This design was run with a modified .lib file in place of the original IHP SG13G2 PDK's. Gate delays, capacitances and power were changed (see the excerpt below), so these are not the results of the original IHP SG13G2. The PDK's .lef, .gds and wire RC files are unchanged.

===== config.mk =====
export PLATFORM = ihp-sg13g2
export DESIGN_NAME = reel_spin_ctrl
export DESIGN_NICKNAME = d
export VERILOG_FILES = /design/src/rtl/reel_spin_ctrl.sv
export SDC_FILE = /design/constraint.sdc
export NUM_CORES = 1
export LEC_CHECK = 0
export CORE_MARGIN = 20
export CORE_UTILIZATION = 60
export CTS_CLUSTER_DIAMETER = 150
export DETAILED_ROUTE_END_ITERATION = 8
export DONT_BUFFER_PORTS = 1
export LIB_FILES = /design/modified/sg13g2_stdcell_typ_1p20V_25C.lib
export PLACE_DENSITY = 0.83
export SYNTH_ARGS = -nofsm -noshare
export SYNTH_HDL_FRONTEND = slang
export SYNTH_SLANG_ARGS = --single-unit

===== constraint.sdc =====
create_clock -name clk -period 1.3 [get_ports clk]
set_clock_uncertainty 0.05 [all_clocks]
set_input_delay 0.065 -clock clk [delete_from_list [all_inputs] [get_ports clk]]
set_output_delay 0.065 -clock clk [all_outputs]
set_load 0.03 [all_outputs]

===== src/rtl/reel_spin_ctrl.sv =====
// Slot-machine reel sequencer: steps N reels of 2-bit symbol selects at a divided
// tick rate, then freezes them one after another with a staggered, optionally random, stop tick.
module reel_spin_ctrl #(
  parameter int N_REELS       = 3,
  parameter int TICK_DIV      = 2_500_000,
  parameter int SPIN_TICKS    = 20,
  parameter int STAGGER_TICKS = 8,
  parameter int RANDOM        = 1
) (
  input  logic                   clk,
  input  logic                   rst,
  input  logic                   start,
  output logic [2*N_REELS-1:0]   rot_state,
  output logic                   busy,
  output logic                   done,
  output logic                   match
);

  localparam int CW = $clog2(SPIN_TICKS + (N_REELS - 1) * STAGGER_TICKS + 4);
  localparam int DW = $clog2(TICK_DIV);

  typedef enum logic [1:0] {
    IDLE = 2'd0,
    SPIN = 2'd1,
    DONE = 2'd2
  } state_t;

  state_t               state_q, state_d;
  logic                 start_q;
  logic [15:0]          lfsr_q;
  logic [DW-1:0]        div_q;
  logic [CW-1:0]        tick_cnt_q;
  logic [CW-1:0]        stop_q [N_REELS];
  logic [N_REELS-1:0]   stopped_q, stopped_d;
  logic [2*N_REELS-1:0] rot_q, rot_d;
  logic                 match_q;

  logic                 accept;
  logic                 tick;
  logic [CW-1:0]        tick_cnt_inc;
  logic                 all_equal;

  assign accept       = (state_q == IDLE) && start && !start_q;
  assign tick         = (state_q == SPIN) && (div_q == DW'(TICK_DIV - 1));
  assign tick_cnt_inc = tick_cnt_q + CW'(1);

  // Reel stepping and stop detection for the current cycle.
  always_comb begin
    // NOTE: every variable gets a default first so no path leaves it unassigned (no latch).
    rot_d     = rot_q;
    stopped_d = stopped_q;
    all_equal = 1'b1;
    for (int i = 0; i < N_REELS; i++) begin
      if (tick && !stopped_q[i]) begin
        rot_d[2*i +: 2] = rot_q[2*i +: 2] + 2'd1;
        if (tick_cnt_inc == stop_q[i]) begin
          stopped_d[i] = 1'b1;
        end
      end
    end
    for (int i = 1; i < N_REELS; i++) begin
      if (rot_d[2*i +: 2] != rot_d[1:0]) begin
        all_equal = 1'b0;
      end
    end
  end

  // Next-state logic.
  always_comb begin
    state_d = state_q;
    case (state_q)
      IDLE:    if (accept) state_d = SPIN;
      SPIN:    if (&stopped_d) state_d = DONE;
      DONE:    state_d = IDLE;
      default: state_d = IDLE;
    endcase
  end

  // State register and datapath.
  always_ff @(posedge clk or posedge rst) begin
    if (rst) begin
      state_q    <= IDLE;
      start_q    <= 1'b0;
      lfsr_q     <= 16'hACE1;
      div_q      <= '0;
      tick_cnt_q <= '0;
      stopped_q  <= '0;
      rot_q      <= '0;
      match_q    <= 1'b0;
      // NOTE: the stop table is a handful of flops, so it is reset like any other state.
      for (int i = 0; i < N_REELS; i++) begin
        stop_q[i] <= '0;
      end
    end else begin
      // NOTE: non-blocking assignments so every flop samples pre-edge values.
      state_q <= state_d;
      start_q <= start;
      lfsr_q  <= {lfsr_q[14:0], lfsr_q[15] ^ lfsr_q[13] ^ lfsr_q[12] ^ lfsr_q[10]};

      if (state_q == SPIN) begin
        div_q <= tick ? '0 : div_q + DW'(1);
      end else begin
        div_q <= '0;
      end

      if (accept) begin
        tick_cnt_q <= '0;
        stopped_q  <= '0;
        match_q    <= 1'b0;
        for (int i = 0; i < N_REELS; i++) begin
          stop_q[i] <= CW'(SPIN_TICKS + i * STAGGER_TICKS
                           + ((RANDOM != 0) ? int'(lfsr_q[2*i +: 2]) : 0));
        end
      end else begin
        if (tick) begin
          tick_cnt_q <= tick_cnt_inc;
        end
        stopped_q <= stopped_d;
        rot_q     <= rot_d;
        // Reels hold their final values on the edge entering DONE.
        if (state_q == SPIN && state_d == DONE) begin
          match_q <= all_equal;
        end
      end
    end
  end

  // Outputs decode directly from flops.
  always_comb begin
    rot_state = rot_q;
    busy      = (state_q != IDLE);
    done      = (state_q == DONE);
    match     = match_q;
  end

endmodule

===== ihp-sg13g2_excerpts/config.mk =====
# Some lines of ihp-sg13g2/config.mk
# A value set with ?= is a default, which the design's own settings replace.
export DONT_USE_CELLS += \
sg13g2_lgcp_1 \
sg13g2_sighold \
sg13g2_slgcp_1 \
sg13g2_dfrbp_2
export IO_PLACER_V ?= Metal2
export IO_PLACER_H ?= Metal3
export MIN_ROUTING_LAYER    ?= Metal2
export MAX_ROUTING_LAYER    ?= Metal5

===== ihp-sg13g2_excerpts/tech.lef =====
# Some lines of ihp-sg13g2/lef/sg13g2_tech.lef
LAYER Metal2
  TYPE ROUTING ;
  DIRECTION VERTICAL ;
  PITCH 0.48 ;
  WIDTH 0.20 ;
END Metal2
LAYER Metal3
  TYPE ROUTING ;
  DIRECTION HORIZONTAL ;
  PITCH 0.42 ;
  WIDTH 0.20 ;
END Metal3
LAYER Metal4
  TYPE ROUTING ;
  DIRECTION VERTICAL ;
  PITCH 0.48 ;
  WIDTH 0.20 ;
END Metal4
LAYER Metal5
  TYPE ROUTING ;
  DIRECTION HORIZONTAL ;
  PITCH 0.42 ;
  WIDTH 0.20 ;
END Metal5
# Some lines of ihp-sg13g2/lef/sg13g2_stdcell.lef
SITE CoreSite
  CLASS CORE ;
  SIZE 0.48 BY 3.78 ;
END CoreSite

===== ihp-sg13g2_excerpts/setRC.tcl =====
# Some lines of ihp-sg13g2/setRC.tcl
# kohm/um and pF/um, for estimates until the routed wires are extracted.
set_layer_rc -layer Metal2 -resistance 2.53519E-03 -capacitance 1.69121E-04
set_layer_rc -layer Metal3 -resistance 1.54329E-03 -capacitance 1.82832E-04
set_layer_rc -layer Metal4 -resistance 6.31424E-04 -capacitance 1.66454E-04
set_layer_rc -layer Metal5 -resistance 6.84051E-04 -capacitance 8.57431E-05
set_wire_rc -signal -resistance 2.07259E-03 -capacitance 1.73072E-04
set_wire_rc -clock -resistance 2.48603E-03 -capacitance 1.44812E-04

===== ihp-sg13g2_excerpts/modified/cells.lib =====
/* modified .lib (not the original values) */
/* An excerpt, not the whole library; the values are the modified ones that the flow read. It holds,
   for a selection of cell families, the type with the most instances after synthesis. It also
   covers part of the worst setup path after synthesis. Delay tables are given for some arcs of that
   path, cut to the rows and columns near its slews and loads. Where several tables fit an arc's
   edges, the slowest sets its delay; tables that set no delay on this path are left out. Further
   tables are examples, with their first few index points only. Everything else is left out. */
/* /design/modified/sg13g2_stdcell_typ_1p20V_25C.lib (modified) */
library (sg13g2_stdcell_typ_1p20V_25C) {
  delay_model : table_lookup;
  capacitive_load_unit (1,pf);
  leakage_power_unit : "1pW";
  time_unit : "1ns";
  voltage_unit : "1V";
  input_threshold_pct_fall : 50;
  input_threshold_pct_rise : 50;
  nom_voltage : 1.2;
  output_threshold_pct_fall : 50;
  output_threshold_pct_rise : 50;
  slew_lower_threshold_pct_fall : 20;
  slew_lower_threshold_pct_rise : 20;
  slew_upper_threshold_pct_fall : 80;
  slew_upper_threshold_pct_rise : 80;
  power_lut_template (POWER_7x7ds1) {
    variable_1 : input_transition_time;
    variable_2 : total_output_net_capacitance;
  }
  lu_table_template (TIMING_DELAY_7x7ds1) {
    variable_1 : input_net_transition;
    variable_2 : total_output_net_capacitance;
  }
  power_lut_template (passive_POWER_7x1ds1) {
    variable_1 : input_transition_time;
  }
  cell (sg13g2_a21oi_1) {
    area : 9.072;
    cell_leakage_power : 84.713;
    pin (Y) {
      direction : "output";
      function : "!((A1*A2)+B1)";
      timing () {
        related_pin : "A1";
        timing_sense : negative_unate;
        timing_type : combinational;
        cell_rise (TIMING_DELAY_7x7ds1) {
          index_1 ("0.0186, 0.0966, 0.174");
          index_2 ("0.001, 0.0234, 0.039");
          values ( \
            "0.0389355, 0.148323, 0.223051", \
            "0.0602977, 0.175264, 0.250344", \
            "0.0719914, 0.197915, 0.27395" \
          );
        }
      }
    }
    pin (A1) {
      direction : "input";
      capacitance : 0.00235086;
    }
    pin (A2) {
      direction : "input";
      capacitance : 0.0023786;
    }
    pin (B1) {
      direction : "input";
      capacitance : 0.00224507;
    }
  }
  cell (sg13g2_and2_1) {
    area : 9.072;
    cell_leakage_power : 147.243;
    pin (X) {
      direction : "output";
      function : "(A*B)";
    }
    pin (A) {
      direction : "input";
      capacitance : 0.00241543;
    }
    pin (B) {
      direction : "input";
      capacitance : 0.00240931;
    }
  }
  cell (sg13g2_and3_1) {
    area : 12.7008;
    pin (X) {
      direction : "output";
      function : "(A*B*C)";
      timing () {
        related_pin : "B";
        timing_sense : positive_unate;
        timing_type : combinational;
        cell_rise (TIMING_DELAY_7x7ds1) {
          index_1 ("0.0186, 0.0966");
          index_2 ("0.001, 0.0234, 0.039");
          values ( \
            "0.0971227, 0.171081, 0.214303", \
            "0.127185, 0.20185, 0.245109" \
          );
        }
      }
    }
    pin (A) {
      direction : "input";
      capacitance : 0.00240893;
    }
    pin (B) {
      direction : "input";
      capacitance : 0.00238869;
    }
    pin (C) {
      direction : "input";
      capacitance : 0.00239636;
    }
  }
  cell (sg13g2_buf_1) {
    area : 7.2576;
    cell_leakage_power : 143.412;
    pin (X) {
      direction : "output";
      function : "A";
    }
    pin (A) {
      direction : "input";
      capacitance : 0.00205968;
    }
  }
  cell (sg13g2_buf_2) {
    area : 9.072;
    pin (X) {
      direction : "output";
      function : "A";
      timing () {
        related_pin : "A";
        timing_sense : positive_unate;
        timing_type : combinational;
        cell_rise (TIMING_DELAY_7x7ds1) {
          index_1 ("0.0186, 0.0966");
          index_2 ("0.001, 0.0468, 0.078");
          values ( \
            "0.0291555, 0.065625, 0.0883828", \
            "0.0486244, 0.085656, 0.108389" \
          );
        }
      }
    }
    pin (A) {
      direction : "input";
      capacitance : 0.00238353;
    }
  }
  cell (sg13g2_dfrbpq_1) {
    area : 48.9888;
    cell_leakage_power : 408.413;
    pin (Q) {
      direction : "output";
      function : "IQ";
      timing () {
        related_pin : "CLK";
        timing_sense : non_unate;
        timing_type : rising_edge;
        cell_rise (TIMING_DELAY_7x7ds1) {
          index_1 ("0.0186, 0.0966");
          index_2 ("0.001, 0.0234, 0.039");
          values ( \
            "0.121923, 0.172814, 0.2066", \
            "0.151229, 0.202568, 0.236445" \
          );
        }
      }
    }
    pin (CLK) {
      direction : "input";
      capacitance : 0.00243732;
      internal_power () {
        rise_power (passive_POWER_7x1ds1) {
          index_1 ("0.0186, 0.0966");
          values ( \
            "0.0135876, 0.0131124" \
          );
        }
      }
    }
    pin (D) {
      direction : "input";
      capacitance : 0.00124927;
    }
    pin (RESET_B) {
      direction : "input";
      capacitance : 0.00447626;
    }
    ff (IQ,IQN) {
      clear : "RESET_B'";
      clocked_on : "CLK";
      next_state : "D";
    }
  }
  cell (sg13g2_inv_1) {
    area : 5.4432;
    cell_leakage_power : 51.6626;
    pin (Y) {
      direction : "output";
      function : "!(A)";
      timing () {
        related_pin : "A";
        timing_sense : negative_unate;
        timing_type : combinational;
        cell_rise (TIMING_DELAY_7x7ds1) {
          index_1 ("0.0186, 0.0966");
          index_2 ("0.001, 0.0234, 0.039");
          values ( \
            "0.0199478, 0.08235, 0.124293", \
            "0.0386384, 0.123558, 0.167172" \
          );
        }
      }
    }
    pin (A) {
      direction : "input";
      capacitance : 0.00289612;
    }
  }
  cell (sg13g2_mux2_1) {
    area : 18.144;
    cell_leakage_power : 167.511;
    pin (X) {
      direction : "output";
      function : "(!S*A0)+(S*A1)";
      timing () {
        related_pin : "A0";
        timing_sense : positive_unate;
        timing_type : combinational;
        cell_rise (TIMING_DELAY_7x7ds1) {
          index_1 ("0.0186, 0.0966, 0.174");
          index_2 ("0.001, 0.0234");
          values ( \
            "0.0443246, 0.0839456", \
            "0.0642493, 0.104057", \
            "0.0778078, 0.118117" \
          );
        }
      }
    }
    pin (A0) {
      direction : "input";
      capacitance : 0.00297519;
    }
    pin (A1) {
      direction : "input";
      capacitance : 0.00308653;
    }
    pin (S) {
      direction : "input";
      capacitance : 0.00540383;
    }
  }
  cell (sg13g2_nand2_1) {
    area : 7.2576;
    cell_leakage_power : 85.3079;
    pin (Y) {
      direction : "output";
      function : "!(A*B)";
    }
    pin (A) {
      direction : "input";
      capacitance : 0.00265506;
    }
    pin (B) {
      direction : "input";
      capacitance : 0.00273987;
    }
  }
  cell (sg13g2_nand3_1) {
    area : 9.072;
    pin (Y) {
      direction : "output";
      function : "!(A*B*C)";
      timing () {
        related_pin : "C";
        timing_sense : negative_unate;
        timing_type : combinational;
        cell_fall (TIMING_DELAY_7x7ds1) {
          index_1 ("0.0186, 0.0966, 0.174");
          index_2 ("0.001, 0.0234");
          values ( \
            "0.0360052, 0.121283", \
            "0.0522225, 0.140971", \
            "0.0629301, 0.157615" \
          );
        }
      }
    }
    pin (A) {
      direction : "input";
      capacitance : 0.00264939;
    }
    pin (B) {
      direction : "input";
      capacitance : 0.00276873;
    }
    pin (C) {
      direction : "input";
      capacitance : 0.00274084;
    }
  }
  cell (sg13g2_nor2_1) {
    area : 7.2576;
    cell_leakage_power : 71.3142;
    pin (Y) {
      direction : "output";
      function : "!(A+B)";
      internal_power () {
        related_pin : "B";
        rise_power (POWER_7x7ds1) {
          index_1 ("0.0186, 0.0966, 0.174");
          index_2 ("0.001, 0.0234");
          values ( \
            "0.0023832, 0.00282896", \
            "0.0022942, 0.00255872", \
            "0.00245861, 0.00253512" \
          );
        }
      }
    }
    pin (A) {
      direction : "input";
      capacitance : 0.00301027;
    }
    pin (B) {
      direction : "input";
      capacitance : 0.00288987;
    }
  }
  cell (sg13g2_nor2_2) {
    area : 10.8864;
    pin (Y) {
      direction : "output";
      function : "!(A+B)";
      timing () {
        related_pin : "B";
        timing_sense : negative_unate;
        timing_type : combinational;
        cell_rise (TIMING_DELAY_7x7ds1) {
          index_1 ("0.0186, 0.0966");
          index_2 ("0.001, 0.0234, 0.039");
          values ( \
            "0.0229851, 0.0734947, 0.107281", \
            "0.0381728, 0.0985991, 0.133144" \
          );
        }
      }
    }
    pin (A) {
      direction : "input";
      capacitance : 0.00574529;
    }
    pin (B) {
      direction : "input";
      capacitance : 0.00554828;
    }
  }
  cell (sg13g2_o21ai_1) {
    area : 9.072;
    cell_leakage_power : 169.698;
    pin (Y) {
      direction : "output";
      function : "!((A1+A2)*B1)";
      timing () {
        related_pin : "A1";
        timing_sense : negative_unate;
        timing_type : combinational;
        cell_rise (TIMING_DELAY_7x7ds1) {
          index_1 ("0.0186, 0.0966, 0.174");
          index_2 ("0.001, 0.0234, 0.039");
          values ( \
            "0.0574837, 0.192319, 0.284646", \
            "0.0819995, 0.220188, 0.312758", \
            "0.0979402, 0.244038, 0.336947" \
          );
        }
      }
    }
    pin (A1) {
      direction : "input";
      capacitance : 0.0034727;
    }
    pin (A2) {
      direction : "input";
      capacitance : 0.00344082;
    }
    pin (B1) {
      direction : "input";
      capacitance : 0.00330592;
    }
  }
  cell (sg13g2_or3_1) {
    area : 12.7008;
    cell_leakage_power : 97.5384;
    pin (X) {
      direction : "output";
      function : "(A+B+C)";
      timing () {
        related_pin : "A";
        timing_sense : positive_unate;
        timing_type : combinational;
        cell_rise (TIMING_DELAY_7x7ds1) {
          index_1 ("0.0186, 0.0966, 0.174");
          index_2 ("0.001, 0.0234, 0.039");
          values ( \
            "0.0361516, 0.0740303, 0.0985079", \
            "0.0590475, 0.0971471, 0.121602", \
            "0.0746138, 0.113325, 0.137759" \
          );
        }
      }
    }
    pin (A) {
      direction : "input";
      capacitance : 0.00204944;
    }
    pin (B) {
      direction : "input";
      capacitance : 0.00199683;
    }
    pin (C) {
      direction : "input";
      capacitance : 0.00189843;
    }
  }
  cell (sg13g2_xor2_1) {
    area : 14.5152;
    cell_leakage_power : 131.22;
    pin (X) {
      direction : "output";
      function : "(A^B)";
      timing () {
        related_pin : "B";
        timing_sense : positive_unate;
        timing_type : combinational;
        when : "!A";
        cell_fall (TIMING_DELAY_7x7ds1) {
          index_1 ("0.0186, 0.0966");
          index_2 ("0.001, 0.0234");
          values ( \
            "0.0510076, 0.0893819", \
            "0.0706721, 0.109956" \
          );
        }
      }
      internal_power () {
        related_pin : "B";
        rise_power (POWER_7x7ds1) {
          index_1 ("0.0186, 0.0966, 0.174");
          index_2 ("0.001, 0.0234");
          values ( \
            "0.0052693, 0.00495882", \
            "0.00475255, 0.00471138", \
            "0.00463713, 0.00465284" \
          );
        }
      }
    }
    pin (A) {
      direction : "input";
      capacitance : 0.00453876;
    }
    pin (B) {
      direction : "input";
      capacitance : 0.00405713;
    }
  }
}

Results with the modified .lib:
* Use of the excerpt's cells after synthesis
Instances and area:
- dfrbpq_1 | count 64, area 3135.3 sq um
- nor2_1 | count 40, area 290.3 sq um
- xor2_1 | count 22, area 319.3 sq um
- nand2_1 | count 20, area 145.2 sq um
- o21ai_1 | count 13, area 117.9 sq um
- nand3_1 | count 12, area 108.9 sq um
- inv_1 | count 12, area 65.3 sq um
- buf_1 | count 8, area 58.1 sq um
- a21oi_1 | count 7, area 63.5 sq um
- and2_1 | count 5, area 45.4 sq um
- mux2_1 | count 4, area 72.6 sq um
- or3_1 | count 4, area 50.8 sq um
- buf_2 | count 3, area 27.2 sq um
- and3_1 | count 2, area 25.4 sq um
- nor2_2 | count 1, area 10.9 sq um
- other types (21) | count 77, area 925.2 sq um
- all cells | count 294, area 5461.2 sq um

* Slew, load and delay along the worst setup path after synthesis
Ideal clock, no wire load.
Launch: path type reg-to-reg, launch clock arrival 0.0000 ns
Arc by arc:
- dfrbpq_1 | arc CLK->Q, transitions rise->rise, input slew 0.0000 ns, fanout 4, load capacitance 0.0122 pF, cell delay 0.1402 ns
- and4_1 | arc B->X, transitions rise->rise, input slew 0.0468 ns, fanout 1, load capacitance 0.0024 pF, cell delay 0.1406 ns
- buf_2 | arc A->X, transitions rise->rise, input slew 0.0362 ns, fanout 5, load capacitance 0.0177 pF, cell delay 0.0469 ns
- and2_2 | arc B->X, transitions rise->rise, input slew 0.0250 ns, fanout 3, load capacitance 0.0093 pF, cell delay 0.1012 ns
- and4_2 | arc C->X, transitions rise->rise, input slew 0.0383 ns, fanout 4, load capacitance 0.0122 pF, cell delay 0.1916 ns
- and3_1 | arc B->X, transitions rise->rise, input slew 0.0588 ns, fanout 3, load capacitance 0.0097 pF, cell delay 0.1416 ns
- nand3_1 | arc C->Y, transitions rise->fall, input slew 0.0572 ns, fanout 1, load capacitance 0.0040 pF, cell delay 0.0557 ns
- xor2_1 | arc B->X, transitions fall->fall, input slew 0.0395 ns, fanout 1, load capacitance 0.0054 pF, cell delay 0.0639 ns
- nor2_2 | arc B->Y, transitions fall->rise, input slew 0.0349 ns, fanout 1, load capacitance 0.0012 pF, cell delay 0.0267 ns
At the end point: arrival time 0.9084 ns, required time 1.1587 ns, slack 0.2503 ns

Results with the modified .lib:
==> flow_metrics.tcl <==
set metrics [dict create \
    crit_chain "and4_1, nand2_2, or4_1, a21oi_2, a21oi_1, nor4_2, mux2_1" \
    synth_top_cells_by_count "sg13g2_dfrbpq_1 (64), sg13g2_nor2_1 (40), sg13g2_xor2_1 (22)" \
    vias 2100 \
    final_net_count 324 \
    cp-endpoint "match$_DFFE_PP0P_" \
    main_synth_ff_type "sg13g2_dfrbpq_1" \
    boundaryPins 12 \
    cp-startpoint "div_q[0]$_DFF_PP0_" \
    maxSlewHeadroom_pct 90.3 \
    worstReg2RegStart "div_q[0]$_DFF_PP0_" \
    fp.dieW_um 135 \
    max_fanout_violation_count 1 \
    ys_seq_area_share_pct 57.4 \
    post-layout-total-power_mw 5.86 \
    post_dp_cell_area_um2 5490 \
    grt_setup_unrepaired "no" \
    synth.most_common_cell "sg13g2_dfrbpq_1" \
    groute.usage.overall_pct 6.37 \
    synthesis.yosys.warnings 1 \
    post-dp-hpwl_mm 5.77 \
    placeableCoreArea_um2 8620 \
    synthDistinctLibCells 36 \
    cts-root-buf "sg13g2_buf_4" \
    start_util_pct 63.3 \
    wire_per_inst_um 24.5 \
    syn_inst 294 \
    syn_nets 297 \
    die_h_um 135 \
    drtIter0Drc 108 \
    flow.area_growth_from_synthesis_pct 8.04 \
    critical_path_class "flip-flop to flip-flop" \
    avgSynthCellArea_um2 18.6 \
    pin_count_of_the_biggest_net_entering_global_routing 17 \
    synth_top_area_cell "sg13g2_dfrbpq_1" \
    run_status "complete, but fails checks" \
    crit_slowest_cell "sg13g2_and4_1" \
    final_core_utilization_pct 68.4 \
    layout.filler_cells 399 \
    final_area_um2 5900 \
    final.period_utilization_pct 94.7 \
    cts_resized 0 \
    std_cell_rows 24 \
    grt_pass1_wl_mm 12.9 \
    ys_seq_elements 64 \
    drive_gt1_share_pct 8.15 \
    syn_area_um2 5460 \
    antenna-diode-count 0 \
    cap_violations 0 \
    drt_pre_antenna_iters 4 \
    hp-class "input port to flip-flop" \
    cp_top_family "simple AND/OR/NAND/NOR gates" \
    timing.rr.end "match$_DFFE_PP0P_" \
    cp_data_arrival_time_ns 1.24 \
    antenna_violating_nets_post_route 0 \
    clk_latency_ns 0.15 \
    post-synth-top-area-fraction_pct 57.4 \
    register_area_um2 3140 \
    grt.overflow.total 0 \
    cts_made_buffers 17 \
    worst-slew-pin-transition_ns 0.243 \
    clock_path_buffers 2 \
    post_cts.repair.setup_buffers 0 \
    fin_worst_hold_slack_ns 0.0793 \
    report.final.slew_viol_count 0 \
    worst-endpoint-required_ns 1.31 \
    die_footprint_um2 18300 \
    place.detailed.instances 301 \
    worst-path-buf-inv 0 \
    number_of_input_and_output_port_buffers_inserted 0 \
    gp_congestion 0.472 \
    worst_r2r_path_depth 7 \
    tritoncts "built" \
    drt_wl_total_mm 7.82 \
    achievable-frequency_mhz 813 \
    cts-htree-levels 4 \
    worstSetupStartpointType "flip-flop" \
    vdd_drop_max_mv 14.2 \
    fin_crit_ns 1.23 \
    leakagePower_nw 184 \
    drcViolationCount 0 \
    slowest_delay_ns 0.22 \
    setup-tns-final_ns 0 \
    finalHoldViolations 0 \
    crit_fanout 8 \
    crit_path_setup_slack_layout_ns 0.0695 \
    pwr_density_cell_nw_per_um2 992 \
    netlist_top_cells_area "sg13g2_dfrbpq_1 (57%), sg13g2_xor2_1 (5.8%), sg13g2_nor2_1 (5.3%)" \
    setup.reg_to_reg.worst_slack_ns 0.07 \
    clock_sinks 64 \
    crit_path_end_kind "flip-flop" \
    well_tap_count 0 \
    multiInputGateArea_um2 2150 \
    drt-vias-per-instance 6.58 \
    violations "fanout limit" \
    clkSlewWorstSetupHoldPaths_ns 0.01 \
    timing.final.setup_violations 0 \
    antenna_violations_before_repair 0 \
    via_count_of_the_first_global_routing_pass 2140 \
    final_standard_cell_count_with_taps_included_and_fillers_excluded 319 \
    detailedPlace.worstSlack_ns 0.0844 \
    critical_path_depth 7 \
]
## cell type report
class	instances	area share, %
Multi-Input combinational cell	206	36.5
Clock buffer	17	6.64
Inverter	12	1.11
Sequential cell	64	53.1
Timing Repair Buffer	20	2.64
## worst reg2reg max path, stage delays in order (launching register included)
cell             delay, ns
sg13g2_dfrbpq_1       0.17
sg13g2_and4_1         0.23
sg13g2_nand2_2        0.09
sg13g2_or4_1          0.19
sg13g2_a21oi_2        0.07
sg13g2_a21oi_1        0.11
sg13g2_nor4_2         0.13
sg13g2_mux2_1         0.10
## layout by cell type, fill, tap and decap left out, types with 2 or more instances in the layout
cell and n:
sg13g2_xor2_1 22, sg13g2_dfrbpq_1 64, sg13g2_buf_8 16, sg13g2_or3_1 4, sg13g2_and4_1 4, sg13g2_inv_1 12
sg13g2_mux2_1 4, sg13g2_nand2_1 20, sg13g2_nand4_1 8, sg13g2_a22oi_1 5, sg13g2_nor4_1 7, sg13g2_buf_1 18
sg13g2_nor2_1 40, sg13g2_nand3_1 12, sg13g2_nor2b_1 11, sg13g2_and2_1 5, sg13g2_nand2b_1 4, sg13g2_and3_1 2
sg13g2_nand3b_1 5, sg13g2_nor3_1 6, sg13g2_xnor2_1 15, sg13g2_o21ai_1 13, sg13g2_a21oi_1 7
## sequential cells by signal, indices dropped and copies added, names as in the netlist
name	flops
stop_q	7
lfsr_q	16
state_q	2
div_q	22
tick_cnt_q	6
match	1
rot_state	6
start_q	1
stopped_q	3
## worst min-delay path by stage
stage,to,from,depth (start not counted)
floorplan,start_q$_DFF_PP0_,start,0
global placement,start_q$_DFF_PP0_,start,0
detailed placement,start_q$_DFF_PP0_,start,0
CTS,start_q$_DFF_PP0_,start,1
global route,start_q$_DFF_PP0_,start,1
finish,start_q$_DFF_PP0_,start,1
## report_power, final
group | total (mW) | internal [mW] | switching (mW)
sequential | 3.82 | 3.67 | 0.152
clock | 1.51 | 1.04 | 0.465
combinational | 0.522 | 0.218 | 0.304
total | 5.86 | 4.93 | 0.921
## logic make-up (layout without fill, tap and decap cells)
logic type,Yosys count,count (layout),share of synthesized area (%)
and+or+nand+nor,137,137,23.2
DFF,64,64,57.4
xor gates and xnor gates,37,37,9.83
AOI/OAI and AO/OA,28,28,5.08
buffers and inverters,24,49,3.19
muxes,4,4,1.33
## what timing repair did
item / 4_1_cts / 5_1_grt
hold buffers: 1 / 0
endpoints found under the hold margin: 1 / 0
setup endpoints to repair: 0 / 0
## metal layers
layer   vias up  wire, um  share of wire [%]  GRT usage [%]
Metal2      969      4130                 53           16.2
Metal3       32      3550                 45           10.0
Metal5        -         0                  0              0
Metal4        0       143                1.8              0
Metal1     1099         -                  -              -
Power figures use the tool's default switching activity.
